### src/rtl/bus_sched_pkg.sv
// Shared types for the PET bus time-division scheduler.
package bus_sched_pkg;

    localparam int NUM_SLOTS = 4;

    typedef enum logic [1:0] {
        SLOT_VIDEO    = 2'd0,
        SLOT_SPI      = 2'd1,
        SLOT_CPU_ADDR = 2'd2,
        SLOT_CPU_DATA = 2'd3
    } slot_t;

endpackage

### src/rtl/bus_scheduler_slot_timer.sv
// Free-running frame counter with slot/phase decode of the value the counter
// takes on the coming edge, so the scheduler can register its outputs in step.
module slot_timer
    import bus_sched_pkg::*;
#(
    parameter int SLOT_LEN = 4
) (
    input  logic       clk16_i,
    input  logic       reset_i,
    output logic [1:0] slot_o,
    output logic [1:0] nxt_slot_o,
    output logic       nxt_first_o,
    output logic       nxt_last_o,
    output logic       nxt_second_half_o
);

    localparam int CW = $clog2(NUM_SLOTS * SLOT_LEN);
    localparam int PW = $clog2(SLOT_LEN);
    localparam logic [PW-1:0] LAST_PHASE = PW'(SLOT_LEN - 1);

    logic [CW-1:0] ctr_q, ctr_d;
    logic          run_q, run_d;
    logic [PW-1:0] nxt_phase;

    // The release edge re-enters count 0 rather than advancing, so the first
    // cycle out of reset is phase 0 of the video slot.
    always_comb begin
        run_d = 1'b1;
        ctr_d = ctr_q + CW'(1);
        if (!run_q) begin
            ctr_d = '0;
        end
    end

    always_ff @(posedge clk16_i) begin
        if (reset_i) begin
            ctr_q <= '0;
            run_q <= 1'b0;
        end else begin
            ctr_q <= ctr_d;
            run_q <= run_d;
        end
    end

    assign nxt_phase         = ctr_d[PW-1:0];
    assign nxt_first_o       = (nxt_phase == '0);
    assign nxt_last_o        = (nxt_phase == LAST_PHASE);
    assign nxt_second_half_o = nxt_phase[PW-1];
    assign nxt_slot_o        = ctr_d[CW-1 -: 2];
    assign slot_o            = ctr_q[CW-1 -: 2];

endmodule

### src/rtl/bus_scheduler.sv
// Four-slot time-division scheduler for the shared PET bus (video, SPI, CPU).
// Optional BUS_SCHED_SPI_STEAL_EN lets SPI use an idle video slot.
module bus_scheduler
    import bus_sched_pkg::*;
#(
    parameter int SLOT_LEN = 4
) (
    input  logic       clk16_i,
    input  logic       reset_i,
    input  logic       spi_valid_i,
    output logic       spi_ready_o,
    output logic       spi_en_o,
    input  logic       vid_req_i,
    output logic       vid_ack_o,
    output logic       vid_en_o,
    output logic       cpu_en_o,
    output logic       cpu_be_o,
    output logic       cpu_clk_o,
    output logic       strobe_o,
    output logic [1:0] slot_o
);

    logic [1:0] nxt_slot_raw;
    logic       nxt_first, nxt_last, nxt_second_half;
    slot_t      nxt_slot;

    slot_timer #(.SLOT_LEN(SLOT_LEN)) u_timer (
        .clk16_i           (clk16_i),
        .reset_i           (reset_i),
        .slot_o            (slot_o),
        .nxt_slot_o        (nxt_slot_raw),
        .nxt_first_o       (nxt_first),
        .nxt_last_o        (nxt_last),
        .nxt_second_half_o (nxt_second_half)
    );

    assign nxt_slot = slot_t'(nxt_slot_raw);

    logic vid_en_q, vid_en_d;
    logic spi_en_q, spi_en_d;
    logic vid_ack_q, vid_ack_d;
    logic spi_ready_q, spi_ready_d;
    logic cpu_en_q, cpu_en_d;
    logic cpu_be_q, cpu_be_d;
    logic cpu_clk_q, cpu_clk_d;
    logic strobe_q, strobe_d;

    // Grants are sampled only on the edge entering phase 0 and then held.
    always_comb begin
        vid_en_d = vid_en_q;
        spi_en_d = spi_en_q;
        if (nxt_first) begin
            vid_en_d = 1'b0;
            spi_en_d = 1'b0;
            case (nxt_slot)
                SLOT_VIDEO: begin
                    vid_en_d = vid_req_i;
`ifdef BUS_SCHED_SPI_STEAL_EN
                    spi_en_d = !vid_req_i && spi_valid_i;
`else
                    spi_en_d = 1'b0;
`endif
                end
                SLOT_SPI: spi_en_d = spi_valid_i;
                default: begin
                    vid_en_d = 1'b0;
                    spi_en_d = 1'b0;
                end
            endcase
        end

        cpu_en_d    = (nxt_slot == SLOT_CPU_DATA);
        cpu_clk_d   = (nxt_slot == SLOT_CPU_DATA);
        cpu_be_d    = (nxt_slot == SLOT_CPU_ADDR) || (nxt_slot == SLOT_CPU_DATA);
        strobe_d    = nxt_second_half && (vid_en_d || spi_en_d || cpu_en_d);
        vid_ack_d   = nxt_last && vid_en_d;
        spi_ready_d = nxt_last && spi_en_d;
    end

    always_ff @(posedge clk16_i) begin
        if (reset_i) begin
            vid_en_q    <= 1'b0;
            spi_en_q    <= 1'b0;
            vid_ack_q   <= 1'b0;
            spi_ready_q <= 1'b0;
            cpu_en_q    <= 1'b0;
            cpu_be_q    <= 1'b0;
            cpu_clk_q   <= 1'b0;
            strobe_q    <= 1'b0;
        end else begin
            vid_en_q    <= vid_en_d;
            spi_en_q    <= spi_en_d;
            vid_ack_q   <= vid_ack_d;
            spi_ready_q <= spi_ready_d;
            cpu_en_q    <= cpu_en_d;
            cpu_be_q    <= cpu_be_d;
            cpu_clk_q   <= cpu_clk_d;
            strobe_q    <= strobe_d;
        end
    end

    assign vid_en_o    = vid_en_q;
    assign spi_en_o    = spi_en_q;
    assign vid_ack_o   = vid_ack_q;
    assign spi_ready_o = spi_ready_q;
    assign cpu_en_o    = cpu_en_q;
    assign cpu_be_o    = cpu_be_q;
    assign cpu_clk_o   = cpu_clk_q;
    assign strobe_o    = strobe_q;

endmodule

### config.mk
export PLATFORM = asap7
export DESIGN_NAME = bus_scheduler
export DESIGN_NICKNAME = d
export VERILOG_FILES = /design/src/rtl/bus_sched_pkg.sv /design/src/rtl/bus_scheduler_slot_timer.sv /design/src/rtl/bus_scheduler.sv
export SDC_FILE = /design/constraint.sdc
export NUM_CORES = 1
export LEC_CHECK = 0
export BUFFER_PORTS_ARGS = -buffer_cell BUFx2_ASAP7_75t_R
export CAP_MARGIN = 20
export CORE_AREA = 1 1 5.1 5.3
export CORNER = BC
export DETAILED_ROUTE_END_ITERATION = 16
export DIE_AREA = 0 0 6.1 6.3
export SYNTH_ARGS = -nofsm -noshare
export SYNTH_HDL_FRONTEND = slang
export SYNTH_SLANG_ARGS = --single-unit
### constraint.sdc
# times in ps, capacitances in fF
create_clock -name clk16_i -period 180 [get_ports clk16_i]
set_input_delay 36 -clock clk16_i [delete_from_list [all_inputs] [get_ports clk16_i]]
set_output_delay 36 -clock clk16_i [all_outputs]
set_load 5 [all_outputs]
Word-level counts from Yosys, hierarchy flattened --
Cells that the tools add are included.
Word-level totals: register bits 12, input bits 4, output and inout bits 10, word-level logic and storage cells 28
Operators by class: add/subtract/negate cells 1, equality and inequality tests 4, muxes and demuxes 6, reduce and logical (&&, ||, !) cells 8
Operator list (count):
- equality test 2 bit (second input constant) | 3
- 2-to-1 mux 1 bit | 5
- adder 4 x 1 -> 4 bit (second input constant) | 1
- logical NOT 2 bit | 2
- 2-to-1 mux 4 bit | 1
- logical AND 1 bit | 3
- logical OR 1 bit | 3
- equality test 2 x 1 -> 1 bit (second input constant) | 1

Logic depth before layout (Yosys ltp) --
Gate-level depths: netlist of run 1.
depth in word-level cells 8, gate-level depth with buffers 4, depth with buffers taken out 4

Modules after synthesis --
Synthesis of run 1 repeated with hierarchy kept, for this count alone.
Unflattened totals: cell total of the unflattened synthesis 61, area total of the unflattened synthesis 7.509 µm²
By module, submodules not included:
- bus_scheduler | instances 1, cells each 32, area each 3.864 µm², sequential area each 2.041 µm²
- slot_timer | instances 1, cells each 29, area each 3.645 µm², sequential area each 1.458 µm²

Worst setup path after synthesis of run 1 --
Ideal clock, no wire load.
kind reg-to-reg, start register u_timer.ctr_q[1], end register vid_ack_q (netlist: vid_ack_o), setup time 15.3 ps, arrival 115.1 ps, required time 164.7 ps, setup slack 49.6 ps, cell stages (with the launch flop) 5, buffers on the path 0, clock period less this slack 130.4 ps, cells stage by stage DFFHQNx1 NOR2x2 INVx1 AO32x1 AND3x1
Between the ends: longest elaborated chain between the ends 6, elaborated cells between the ends (all ways) 8, classes of those cells 1 x add/sub; 1 x eq/ne; 3 x mux; 3 x reduce/logical
RTL lines:
- start, declared | RTL line bus_scheduler_slot_timer.sv:21 | logic [CW-1:0] ctr_q, ctr_d;
- start signal, assigned | RTL line bus_scheduler_slot_timer.sv:40 | ctr_q <= ctr_d;
- adder 4 x 1 -> 4 bit (*) | RTL line bus_scheduler_slot_timer.sv:29 | ctr_d = ctr_q + CW'(1);
- 2-to-1 mux 4 bit (*) | RTL line bus_scheduler_slot_timer.sv:30 | if (!run_q) begin
- logical NOT 2 bit | RTL line bus_scheduler.sv:55 | case (nxt_slot)
- 2-to-1 mux 1 bit | RTL line bus_scheduler.sv:55
- 2-to-1 mux 1 bit | RTL line bus_scheduler.sv:52 | if (nxt_first) begin
- logical AND 1 bit (*) | RTL line bus_scheduler.sv:76 | vid_ack_d = nxt_last && vid_en_d;
- end signal, assigned | RTL line bus_scheduler.sv:93 | vid_ack_q <= vid_ack_d;
- end, declared | RTL line bus_scheduler.sv:41 | logic vid_ack_q, vid_ack_d;
Every way passes the cells marked *; elsewhere a longest branch is shown, timed or not. A chain may end at the register's enable or synchronous reset.

Final worst setup path of run 1 --
start register u_timer.ctr_q[2], end output slot_o[0]
RTL lines:
- end, declared | RTL line bus_scheduler.sv:20 | output logic [1:0] slot_o
No word-level cell between the ends.

==> results of run 1 <==
## per-layer routing
| metal | routed length (um) | vias up | share of wire, % |
|---|---|---|---|
| M7 | 0 | - | 0 |
| M6 | 0 | 0 | 0 |
| M5 | 5 | 0 | 5.7 |
| M4 | 8 | 12 | 9.2 |
| M3 | 42 | 16 | 48 |
| M2 | 31 | 198 | 36 |
| M1 | - | 179 | - |
## registers in the layout, summed over array words and instances (netlist names)
name,flops
spi_en_o,1
vid_ack_o,1
vid_en_o,1
strobe_o,1
cpu_clk_o,1
u_timer.ctr_q,4
spi_ready_o,1
u_timer.run_q,1
## logic make-up after synthesis
kind of cell | count (synthesis) | synth area share (%)
AO/OA/AOI/OAI | 8 | 12.8
flip-flops | 11 | 50.1
buffers and inverters | 15 | 11.8
XOR/XNOR | 2 | 5.01
AND/OR/NAND/NOR | 14 | 20.3
## area by class of cell
cell class,instances,area (sq um)
clock buffer,4,0.292
fill,102,8.11
inverter,12,0.539
multi-input combinational,24,2.43
sequential,11,3.21
tap,30,0.875
timing repair buffer,13,0.948
## critical path, cell delays in order, from the launching register on
cell and delay [ps]:
DFFHQNx1 51, INVx1 14, BUFx2 22
## worst paths after layout
kind	slack, ps	startpoint	endpoint	cells past startpoint
setup / recovery	27	u_timer.ctr_q[2]	slot_o[0]	2
hold / removal	12	reset_i	u_timer.run_q	2
setup reg to reg	46	u_timer.ctr_q[0]	strobe_o	4
hold reg to reg	51	spi_en_o	spi_ready_o	2
## cells in the mapped netlist, drive strengths merged
master,n
AND2,4
AND3,4
AND4,1
AO21,2
AO32,1
BUF,3
DFFHQN,11
INV,12
NOR2,4
OA21,4
OA211,1
OR2,1
XNOR2,1
XOR2,1
## power breakdown
part	switching, uW	internal, uW
clock	29.9	29.5
combinational	5.33	5.45
sequential	1.84	93.8
total	37.1	129
## metrics by stage
step	hold slack (ps)	std cells	util, %	cell area (sq um)
2_1_floorplan	31.2	50	-	6.40
3_3_place_gp	44.8	90	48.8	8.00
3_5_place_dp	44.7	90	48.8	8.00
4_1_cts	12.1	94	50.6	8.30
5_1_grt	12.1	94	50.6	8.30
6_report	12.4	94	50.6	8.30
==> flow_summary.ini, run 1 <==
[finish]
layout.nets = 69
drive_above_1_share_pct = 48.4
n_antenna_cell = 0
area_delta_synth_final_pct = 29.6
final_cell_mix = BUFx2, INVx1, DFFHQNx1
final_common_cell = BUFx2

[die]
initial_utilization_pct = 39.0
die_area_sq_um = 38.4
fp-row-count = 15
die_w_um = 6.10
core-area_sq_um = 16.4
ioPinCount = 14
die_y_um = 6.30

[place]
pre_cts_slack_ps = 43.5
dp_hpwl_um = 73.8
globalplace.congestion = 0.479
io_buffers = 13

[timing]
max_slew_margin_pct = 87.7
period_share_pct = 84.7
final.setup.worst_slack_ps = 27.5
finalCriticalPeriod_ps = 153
drv_slew = 0
grt_setup_unrepaired = false
hold_viol = 0
skew_ps = 1.67
setup_viol = 0
fin_setup_tns_ps = 0
worst_pin_slew_ps = 39.4
fmax_mhz = 6560

[global_route]
gr-usage-all-layers_pct = 3.39
grt_pass1_wl_um = 165
overflow = 0
m2_usage_pct = 5.95
m3_usage_pct = 6.18
grt_pass1_vias = 445
grt_max_degree = 8
grt_use_m4_pct = 2.52
top_usage_layer = M3

[worst_setup_path]
required_ps = 144
worstPathMaxFanout = 6
cp-end-kind = primary output
critPathLaunchType = flop
crit_type = flop to primary output
critical_path_arrival_ps = 117

[logic_synthesis]
syn_inst = 50
synth_area_sq_um = 6.40
seq_area_frac_synth_pct = 50.1
synth_top_cell_by_area = DFFHQNx1
synthDistinctLibCells = 16
synth.area.top_cells = DFFHQNx1, INVx1, OA21x2, AND2x2, AND3x1
synth_warnings = 1
ys_seq_elements = 11
synth_top_area_share_pct = 50.1
synthesis.nets = 54
syn_avg_cell_area_sq_um = 0.128

[routing]
vias = 405
dr.pass1.iters = 2
routedWlPerCell_um = 0.926
ant_nets = 0
first_iter_violations = 2
drt_wl_total_um = 87
drc = 0
avgViaCountPerCell = 4.31

[clocking]
cts_root_buf = BUFx2
cts_hold_buf = 0
post_cts_resize_count = 0
clockBufferDepth = 2
postCtsSetupRepairBufs = 0
clkLatencyLatePin_ps = 29
cts.reportedPaths.clkPinSlew_ps = 15
numCtsBuffers = 3
cts_sinks = 11
cts_tree = done
ctsHtreeMaxLevel = 1

[power_and_ir_drop]
irDropWorstVdd_mv = 3.87
pwr_density_cell_nw_per_um2 = 20000
leakage_uw = 0.00489
finalPower_uw = 166

[worst_hold_path]
hold_path.class = primary input to flop

[flow_run]
maxCapViolCount = 0

[run_status]
outcome = finished clean
No activity file was read; power rests on OpenSTA's default activity.
==> run 2, diff against run 1 <==
--- a/config.mk
+++ b/config.mk
@@ -5,12 +5,13 @@
 export SDC_FILE = /design/constraint.sdc
 export NUM_CORES = 1
 export LEC_CHECK = 0
+export ABC_AREA = 1
 export BUFFER_PORTS_ARGS = -buffer_cell BUFx2_ASAP7_75t_R
 export CAP_MARGIN = 20
-export CORE_AREA = 1 1 5.1 5.3
+export CORE_UTILIZATION = 45
 export CORNER = BC
 export DETAILED_ROUTE_END_ITERATION = 16
-export DIE_AREA = 0 0 6.1 6.3
+export PLACE_DENSITY = 0.7
 export SYNTH_ARGS = -nofsm -noshare
 export SYNTH_HDL_FRONTEND = slang
 export SYNTH_SLANG_ARGS = --single-unit
==> constraint.sdc (replaced) <==
# times in ps, capacitances in fF
create_clock -name clk16_i -period 150 [get_ports clk16_i]
set_input_delay 30 -clock clk16_i [delete_from_list [all_inputs] [get_ports clk16_i]]
set_output_delay 30 -clock clk16_i [all_outputs]
set_load 5 [all_outputs]
==> run 2 against run 1 <==
Effect of this change:
- via count rose by 23%
- area after synthesis is 20% higher
- first-iteration DRC count stayed put
- highest routed layer unchanged
- design area up 16%
==> flow_summary.ini, run 2 <==
[logic_synthesis]
async_flop_share_pct = 0
synthAdderAreaFrac_pct = 0
ys_seq_elements = 11
synth_xor_area_share_pct = 0
synth-main-ff-cell = DFFHQNx1
synth.area.top_cells = DFFHQNx1, NOR2x1, INVx1, AOI21x1, AND2x4
synthesis.nets = 65
synth-compound-area-share_pct = 11.6
synth_top_area_share_pct = 41.9
synth_comb_area_leader = simple AND/OR/NAND/NOR gates
synthSimpleGateAreaFrac_pct = 31.6
synth_area_sq_um = 7.65
synthDistinctLibCells = 21
synth_top_cell_by_area = DFFHQNx1
syn_inst = 61
synth_common_cells = DFFHQNx1, INVx1, NOR2x1, AOI21x1
syn_avg_cell_area_sq_um = 0.125
seq_area_frac_synth_pct = 41.9
synth_warnings = 1

[global_route]
gr-usage-all-layers_pct = 4.52
grt_pass1_vias = 483
grt_pass1_wl_um = 197
grt_use_m4_pct = 2.95
overflow = 0
m3_usage_pct = 7.55
top_usage_layer = M2
grt_max_degree = 7
m2_usage_pct = 9.12

[timing]
drv_slew = 0
worst_pin_slew_ps = 47.4
skew_ps = 1.54
period_share_pct = 96.6
fin_setup_tns_ps = 0
setup_viol = 0
hold_viol = 0
grt_setup_unrepaired = false
finalCriticalPeriod_ps = 145
max_slew_margin_pct = 85.2
final.setup.worst_slack_ps = 5.13
fmax_mhz = 6900

[die]
die_area_sq_um = 37.5
ioPinCount = 14
die_w_um = 6.12
die_y_um = 6.12
core-area_sq_um = 15.3
fp-row-count = 14
initial_utilization_pct = 50.0

[power_and_ir_drop]
pwr_density_cell_nw_per_um2 = 21600
finalPower_uw = 208
irDropWorstVdd_mv = 4.87
leakage_uw = 0.00574

[finish]
layout.nets = 82
largest_reg_flops = 4
final_cell_mix = BUFx2, INVx1, DFFHQNx1
top_register = u_timer.ctr_q
final_util_pct = 62.8
area_delta_synth_final_pct = 25.5
final_common_cell = BUFx2
n_antenna_cell = 0
drive_above_1_share_pct = 42.9

[worst_hold_path]
hold_path.class = primary input to flop
min_path_cells = 2

[worst_setup_path]
critPathLaunchType = flop
worstPathMaxFanout = 4
crit_type = flop to primary output
critical_path_arrival_ps = 115
cp-end-kind = primary output
required_ps = 120
rr_worst_depth = 6

[clocking]
numCtsBuffers = 3
clockBufferDepth = 2
cts_sinks = 11
cts_root_buf = BUFx2
cts_tree = done
cts.reportedPaths.clkPinSlew_ps = 15
clkLatencyLatePin_ps = 30
ctsHtreeMaxLevel = 1

[place]
pre_cts_slack_ps = 6.50
io_buffers = 13
globalplace.congestion = 0.496
dp_hpwl_um = 96.7

[routing]
ant_nets = 0
avgViaCountPerCell = 4.73
drc = 0
dr.pass1.iters = 2
drt_wl_total_um = 116
vias = 497
first_iter_violations = 2
routedWlPerCell_um = 1.10

[run_status]
outcome = finished clean

[flow_run]
maxCapViolCount = 0
-- run 2: cell types whose count changed in the layout (fill, tap and decap cells not counted), sizes merged, moves of 2 or more --
cell / change
BUF: +4
NAND2: +4
INV: +2
NOR2: +5
OA21: -3
AOI21: +4
OAI21: +2
-- run 2: logic make-up after synthesis --
kind of cell	Yosys count
AOI/OAI and AO/OA	8
buffers and inverters	19
DFF	11
and+or+nand+nor	23
-- run 2: path summary, 6_finish.rpt --
path / from / end / slack [ps]
max: u_timer.ctr_q[2] / slot_o[0] / 5
min: reset_i / u_timer.run_q / 15
max reg2reg: u_timer.ctr_q[1] / strobe_o / 9
min reg2reg: spi_en_o / spi_ready_o / 46
-- run 2: timing repair --
item | 4_1_cts | 5_1_grt
setup buffers | 0 | 3
resized for setup | 0 | 0
setup endpoints to repair | 0 | 2
hold buffers | 0 | 0
hold endpoints to repair | 0 | 0
-- run 2: area by class of cell --
type / count / area [sq um]
fill: 84 / 5.70
multi-input combinational: 31 / 3.31
sequential: 11 / 3.21
timing repair buffer: 17 / 1.30
tap: 28 / 0.816
inverter: 14 / 0.685
clock buffer: 4 / 0.292
-- run 2: where the power goes --
part / total [uW] / internal (uW) / switching, uW
Clock: 73.2 / 35.4 / 37.8
Combinational: 18.8 / 7.48 / 11.3
Sequential: 116 / 112 / 3.32
Total: 208 / 155 / 52.5
-- run 2: stage by stage --
| step | std cells | cell area, sq um | hold slack (ps) |
|---|---|---|---|
| 2_1_floorplan | 61 | 7.65 | 37.7 |
| 3_3_place_gp | 98 | 9.05 | 47.2 |
| 3_5_place_dp | 98 | 9.05 | 47.8 |
| 4_1_cts | 102 | 9.35 | 15.0 |
| 5_1_grt | 105 | 9.61 | 14.7 |
| 6_report | 105 | 9.61 | 15.0 |
-- run 2: critical path, cell delays in order (launching register included) --
cell	delay [ps]
DFFHQNx1	47
INVx2	15
BUFx2	22
-- run 2: routing by layer --
layer / routed length [um] / share of wire [%] / vias to the layer above
M7: 0 / 0 / -
M1: - / - / 211
M5: 5 / 4.3 / 0
M2: 46 / 40 / 252
M4: 17 / 15 / 8
M3: 47 / 41 / 26
M6: 0 / 0 / 0
